===== config.mk =====
export PLATFORM = asap7
export DESIGN_NAME = conv2d_stream
export DESIGN_NICKNAME = d
export VERILOG_FILES = /design/src/rtl/conv2d_stream.sv
export SDC_FILE = /design/constraint.sdc
export NUM_CORES = 2
export LEC_CHECK = 0
export BUFFER_PORTS_ARGS = -buffer_cell BUFx2_ASAP7_75t_R
export CAP_MARGIN = 20
export CORE_MARGIN = 1
export CORE_UTILIZATION = 55
export CORNER = BC
export CTS_CLUSTER_DIAMETER = 30
export CTS_CLUSTER_SIZE = 24
export DETAILED_ROUTE_END_ITERATION = 8
export PLACE_DENSITY = 0.71
export SLEW_MARGIN = 20
export SYNTH_ARGS = -nofsm -noshare
export SYNTH_HDL_FRONTEND = slang
export SYNTH_SLANG_ARGS = --single-unit
export TNS_END_PERCENT = 20

===== constraint.sdc =====
# times in ps, capacitances in fF
create_clock -name clk_i -period 2170 [get_ports clk_i]
set_input_delay 108.5 -clock clk_i [delete_from_list [all_inputs] [get_ports clk_i]]
set_output_delay 108.5 -clock clk_i [all_outputs]
set_load 10 [all_outputs]

===== src/rtl/conv2d_stream.sv =====
// Streaming KxK 2-D "valid" convolution over a raster-order pixel stream.
// Three register stages: products, adder tree, shift/saturate. One ready/valid
// enable freezes the whole pipeline, the counters and the line buffers.
module conv2d_stream #(
    parameter int unsigned IMG_W     = 28,
    parameter int unsigned IMG_H     = 28,
    parameter int unsigned K         = 3,
    parameter int unsigned PIX_W     = 8,
    parameter int unsigned WGT_W     = 12,
    parameter int unsigned OUT_SHIFT = 0
) (
    input  logic                   clk_i,
    input  logic                   rst_i,
    input  logic [K*K*WGT_W-1:0]   kernel_i,
    input  logic                   kernel_load_i,
    input  logic                   relu_en_i,
    input  logic                   pix_valid_i,
    output logic                   pix_ready_o,
    input  logic [PIX_W-1:0]       pixel_i,
    output logic                   pix_valid_o,
    input  logic                   pix_ready_i,
    output logic [PIX_W-1:0]       pixel_o,
    output logic                   frame_done_o
);

    localparam int unsigned NumTaps = K * K;
    localparam int unsigned ProdW   = PIX_W + 1 + WGT_W;
    localparam int unsigned AccW    = ProdW + $clog2(NumTaps);
    localparam int unsigned ColW    = (IMG_W > 1) ? $clog2(IMG_W) : 1;
    localparam int unsigned RowW    = (IMG_H > 1) ? $clog2(IMG_H) : 1;
    localparam int unsigned LbRows  = (K > 1) ? K - 1 : 1;
    localparam int unsigned HistC   = (K > 1) ? K - 1 : 1;

    localparam logic [ColW-1:0] ColLast = ColW'(IMG_W - 1);
    localparam logic [RowW-1:0] RowLast = RowW'(IMG_H - 1);
    localparam logic [ColW-1:0] ColWin  = ColW'(K - 1);
    localparam logic [RowW-1:0] RowWin  = RowW'(K - 1);

    localparam logic signed [AccW-1:0] UMax = AccW'((64'd1 << PIX_W) - 64'd1);
    localparam logic signed [AccW-1:0] SMax = AccW'((64'd1 << (PIX_W - 1)) - 64'd1);
    localparam logic signed [AccW-1:0] SMin = ~SMax;

    logic                  en;
    logic                  accept;
    logic                  first_pix;
    logic                  last_pix;
    logic                  win_ok;

    logic [ColW-1:0]       col_q, col_d;
    logic [RowW-1:0]       row_q, row_d;

    // lb_q[0] holds the previous row, lb_q[LbRows-1] the oldest buffered row
    logic [PIX_W-1:0]      lb_q   [LbRows][IMG_W];
    // Left K-1 columns of the current window; the right column comes from the taps
    logic [PIX_W-1:0]      hist_q [K][HistC];
    logic [PIX_W-1:0]      tap    [K][K];

    logic [NumTaps*WGT_W-1:0] kern_act_q;
    logic [NumTaps*WGT_W-1:0] kern_sh_q;
    logic [NumTaps*WGT_W-1:0] kern_use;
    logic                     pend_q;

    logic signed [ProdW-1:0] prod_d [NumTaps];
    logic signed [ProdW-1:0] prod_q [NumTaps];
    logic                    s1_valid_q, s1_done_q;

    logic signed [AccW-1:0]  sum_d, sum_q;
    logic                    s2_valid_q, s2_done_q;

    logic signed [AccW-1:0]  shifted;
    logic [PIX_W-1:0]        sat_d;
    logic                    out_valid_q, out_done_q;
    logic [PIX_W-1:0]        out_pix_q;

    assign en          = !out_valid_q || pix_ready_i;
    assign pix_ready_o = en;
    assign accept      = pix_valid_i && en;
    assign first_pix   = (row_q == '0) && (col_q == '0);
    assign last_pix    = (row_q == RowLast) && (col_q == ColLast);
    assign win_ok      = (row_q >= RowWin) && (col_q >= ColWin);

    // Raster position of the next pixel to be accepted
    always_comb begin
        col_d = col_q;
        row_d = row_q;
        if (accept) begin
            if (col_q == ColLast) begin
                col_d = '0;
                row_d = (row_q == RowLast) ? '0 : row_q + 1'b1;
            end else begin
                col_d = col_q + 1'b1;
            end
        end
    end

    // Position counters
    always_ff @(posedge clk_i) begin
        if (rst_i) begin
            col_q <= '0;
            row_q <= '0;
        end else begin
            col_q <= col_d;
            row_q <= row_d;
        end
    end

    // Window including the pixel being accepted (bottom-right tap = pixel_i)
    always_comb begin
        for (int i = 0; i < int'(K); i++) begin
            for (int j = 0; j < int'(K); j++) begin
                tap[i][j] = '0;
            end
        end
        for (int i = 0; i < int'(K); i++) begin
            for (int j = 0; j < int'(K) - 1; j++) begin
                tap[i][j] = hist_q[i][j];
            end
        end
        for (int i = 0; i < int'(K) - 1; i++) begin
            tap[i][K-1] = lb_q[int'(K) - 2 - i][col_q];
        end
        tap[K-1][K-1] = pixel_i;
    end

    // Line buffers: push the current column down one row on accept
    always_ff @(posedge clk_i) begin
        if (accept) begin
            lb_q[0][col_q] <= pixel_i;
            for (int j = 1; j < int'(K) - 1; j++) begin
                lb_q[j][col_q] <= lb_q[j-1][col_q];
            end
        end
    end

    // Window history: shift left by one column on accept
    always_ff @(posedge clk_i) begin
        if (accept) begin
            for (int i = 0; i < int'(K); i++) begin
                for (int j = 0; j < int'(K) - 1; j++) begin
                    hist_q[i][j] <= tap[i][j+1];
                end
            end
        end
    end

    // Weights for this accept; the first pixel of a frame sees the incoming kernel
    always_comb begin
        kern_use = kern_act_q;
        if (accept && first_pix) begin
            if (kernel_load_i) begin
                kern_use = kernel_i;
            end else if (pend_q) begin
                kern_use = kern_sh_q;
            end
        end
    end

    // Shadow/active kernel; the active kernel only changes at a frame start
    always_ff @(posedge clk_i) begin
        if (rst_i) begin
            kern_act_q <= '0;
            kern_sh_q  <= '0;
            pend_q     <= 1'b0;
        end else begin
            if (kernel_load_i) begin
                kern_sh_q <= kernel_i;
            end
            if (accept && first_pix) begin
                kern_act_q <= kern_use;
                pend_q     <= 1'b0;
            end else if (kernel_load_i) begin
                pend_q <= 1'b1;
            end
        end
    end

    // Stage 1 products: zero-extended pixel times signed weight
    always_comb begin
        for (int n = 0; n < int'(NumTaps); n++) begin
            prod_d[n] = ProdW'($signed({1'b0, tap[n / int'(K)][n % int'(K)]}))
                      * ProdW'($signed(kern_use[n*WGT_W +: WGT_W]));
        end
    end

    // Stage 2 adder tree; AccW leaves room for every product at full scale
    always_comb begin
        sum_d = '0;
        for (int n = 0; n < int'(NumTaps); n++) begin
            sum_d = sum_d + AccW'(prod_q[n]);
        end
    end

    // Stage 3 scaling and saturation for the selected output mode
    always_comb begin
        shifted = sum_q >>> OUT_SHIFT;
        sat_d   = '0;
        if (relu_en_i) begin
            if (shifted[AccW-1]) begin
                sat_d = '0;
            end else if (shifted > UMax) begin
                sat_d = UMax[PIX_W-1:0];
            end else begin
                sat_d = shifted[PIX_W-1:0];
            end
        end else begin
            if (shifted > SMax) begin
                sat_d = SMax[PIX_W-1:0];
            end else if (shifted < SMin) begin
                sat_d = SMin[PIX_W-1:0];
            end else begin
                sat_d = shifted[PIX_W-1:0];
            end
        end
    end

    // Datapath stage registers (no reset; qualified by the valid chain)
    always_ff @(posedge clk_i) begin
        if (en) begin
            prod_q <= prod_d;
            sum_q  <= sum_d;
        end
    end

    // Valid/frame-done chain and output register
    always_ff @(posedge clk_i) begin
        if (rst_i) begin
            s1_valid_q  <= 1'b0;
            s1_done_q   <= 1'b0;
            s2_valid_q  <= 1'b0;
            s2_done_q   <= 1'b0;
            out_valid_q <= 1'b0;
            out_done_q  <= 1'b0;
            out_pix_q   <= '0;
        end else if (en) begin
            s1_valid_q  <= accept && win_ok;
            s1_done_q   <= accept && last_pix;
            s2_valid_q  <= s1_valid_q;
            s2_done_q   <= s1_done_q;
            out_valid_q <= s2_valid_q;
            out_done_q  <= s2_valid_q && s2_done_q;
            if (s2_valid_q) begin
                out_pix_q <= sat_d;
            end
        end
    end

    assign pix_valid_o  = out_valid_q;
    assign pixel_o      = out_pix_q;
    assign frame_done_o = out_done_q;

endmodule


==> impl_metrics.toml <==
[clock_network]
ctsHtreeMaxLevel = 2
tritoncts = "built"
tritoncts.num_buffers = 45
post-cts-setup-buffers = 0
ctsRootBufferMaster = "BUFx16f"
cts_num_sinks = 951
cts_hold_buffers_added = 0
clkLatencyLatePin_ps = 81
worst_setup_hold_path_clk_slew_ps = 17
post_cts.resized_instances = 0
cts-root-to-sink-buffers = 3

[detailed_routing]
via_count_of_the_routed_design = 72200
detailedRoute.firstPassIterationCount = 4
wire_per_inst_um = 2.55
drt-vias-per-instance = 7.78
drc_errors = 0
antenna_left = 0
wirelength_um = 23700
drtIter0Drc = 1649

[floorplanning]
io_pins = 133
die_h_um = 46.9
die-area_sq_mm = 0.00220
die_w_um = 46.9
placement_rows = 166
fp.coreArea_sq_mm = 0.00201
floorplan.initialDensity_pct = 55.2

[synthesis]
combinational_family_with_the_most_area_after_synthesis = "simple AND/OR/NAND/NOR gates"
postSynthAreaPerCell_sq_um = 0.121
synth_compound_area_share_pct = 16.4
post_synth_xor_area_fraction_pct = 9.04
syn_inst = 9205
synth_fp_nets = 10100
postSynthRegisterBits = 951
synth_cell_types = 54
postSynth.topFlopCell = "DFFHQNx1"
ys.warnings.count = 1
yosysSeqAreaShare_pct = 25.0
post_synth_and_or_nand_nor_area_fraction_pct = 23.7
async_reset_ff_share_pct = 0
netlist_area_sq_mm = 0.00111
synth_adder_area_share_pct = 16.3

[grt]
grt-ovfl-total = 0
globalRouteTotalUtil_pct = 12.8
grt_util_m3_pct = 27.5
grt.m4_usage_pct = 2.47
first_global_vias = 66200
grt_max_degree = 139
grtUsagem2_pct = 30.1
global_route_wire_length_before_repair_um = 36400
top_usage_layer = "M2"

[setup_path]
worstPathMaxFanout = 77
reg2regPathDepth = 25
worstSetupPathDepth = 25
critical_path.reg2reg.startpoint = "col_q[1]$_SDFFE_PP0P_"
cp_common_cell = "MAJx2"
path_delay_family = "adder cells"
timing.setup.critical_path_class = "reg2reg"
crit_path_start_kind = "register"
timing.critical_path.arrival_ps = 1075
worst-endpoint-required_ps = 2232
worstSetupStartpoint = "col_q[1]$_SDFFE_PP0P_"
cp.buffers_inverters = 4
cp_slowest_cell = "FAx1"
ff2ff_setup_slack_ps = 1158
endpoint_kind = "register"
critical-path-max-stage-delay_ps = 131

[sta]
maxClockFrequency_mhz = 988
timing.final.crit_period_ps = 1012
rsz0062_at_grt = "false"
layout_skew_ps = 13.1
relSlewSlack_pct = 14.7
holdWs_ps = 35.3
report.final.setup_viol = 0
worst_slew_pin_slew_ps = 273
setup-tns-final_ps = 0
layout_worst_path_cycle_share_pct = 46.7
finalMaxSlewViolations = 0
final-hold-violation-count = 0

[final_layout]
area_growth_syn_to_layout_pct = 0.764
antenna_cells = 0
final_net_count = 9719
drive_gt1_share_pct = 29.5
most_frequent_standard_cell_in_the_layout_excluding_fill_and_tap_cells = "INVx1"
most-common-layout-cells = "1397 x INVx1, 948 x DFFHQNx1, 942 x NOR2x1, 742 x FAx1, 669 x NAND2x1"

[outcome]
status = "finished, final reports clean"

[placed_design]
finalWeightedCongestion = 0.601
sum_of_net_half_perimeters_after_detailed_placement_um = 17600
io_buffers = 132

[hold_path]
holdCritPathClass = "reg2reg"
hold_path_cell_cnt = 1
timing.hold.worst.start = "prod_q[105]$_DFFE_PP_"

[run]
maxCapViolCount = 0
worst register-to-register path, stage delays in order, from the launching register on:
cell and delay (ps):
DFFHQNx3 94, AND4x1 74, AND2x4 38, AND2x4 60, BUFx3 82, AO21x1 77
NOR2x1 25, FAx1 35, INVx1 15, FAx1 33, INVx1 15, FAx1 33
INVx1 15, FAx1 131, OR3x1 43, AO221x1 22, AO32x1 21, OA211x2 30
MAJx2 22, MAJx2 23, MAJx2 21, MAJx2 22, MAJx2 22, MAJx2 21
XNOR2x2 19, AOI21x1 8
layout make-up:
class                   count  area [sq um]
fillers                 10400           892
multi-input cells        6254           727
clock buffers              56          20.3
flip-flops and latches    951           277
repair buffers            201          19.4
inverters                1402          61.4
well taps                 416          12.1
clock inverters             3          1.17
cells in the mapped netlist (178+ instances only):
cell	number	share of area [%]
INVx1	1401	5.5
DFFHQNx1	951	25
NOR2x1	943	7.4
FAx1	742	14
NAND2x1	671	5.3
AO21x1	654	5.2
BUFx2	560	3.7
AND2x2	515	4.1
XNOR2x2	423	6.1
OR2x2	332	2.6
OA21x2	329	3.0
OA211x2	259	2.7
MAJx2	222	2.6
OR3x1	213	1.7
XOR2x2	189	2.7
AND3x1	178	1.4
kinds of logic after synthesis:
kind of cell | Yosys count
simple gates | 2970
buf+inv | 2000
compound gates | 1695
fa+ha+maj | 964
flops | 951
xor+xnor | 625
sequential cells by signal (all words and copies together), names as in the netlist, 5 cells and up:
register and flops:
pixel_o 8, col_q 5, kern_act_q 108, hist_q 48, prod_q 189, row_q 5
shifted 25, lb_q 448, kern_sh_q 108
through the flow:
step           cells  utilization (%)  worst slack (ps)  area, sq um
6_report        9283             55.6              1158         1120
5_1_grt         9283             55.6              1126         1120
4_1_cts         9269             55.5              1170         1120
3_5_place_dp    9210             54.4              1125         1090
3_3_place_gp    9196             54.3              1129         1090
2_1_floorplan   9205                -              1213         1110
metal layers:
layer  vias to the layer above  wire length [um]
M4                         336              2360
M5                           4               572
M6                           0                 2
M2                       41600              8550
M3                        3833             12200
M1                       26500                 -
M7                           -                 0
worst paths after layout:
path,end
setup / recovery,prod_q[60]$_DFFE_PP_
setup reg to reg,prod_q[60]$_DFFE_PP_
hold / removal,prod_q[105]$_DFFE_PP_
hold reg to reg,prod_q[105]$_DFFE_PP_
Power is not shown: default switching activity piles up to over one toggle a cycle in this logic, so the estimate is an artifact.
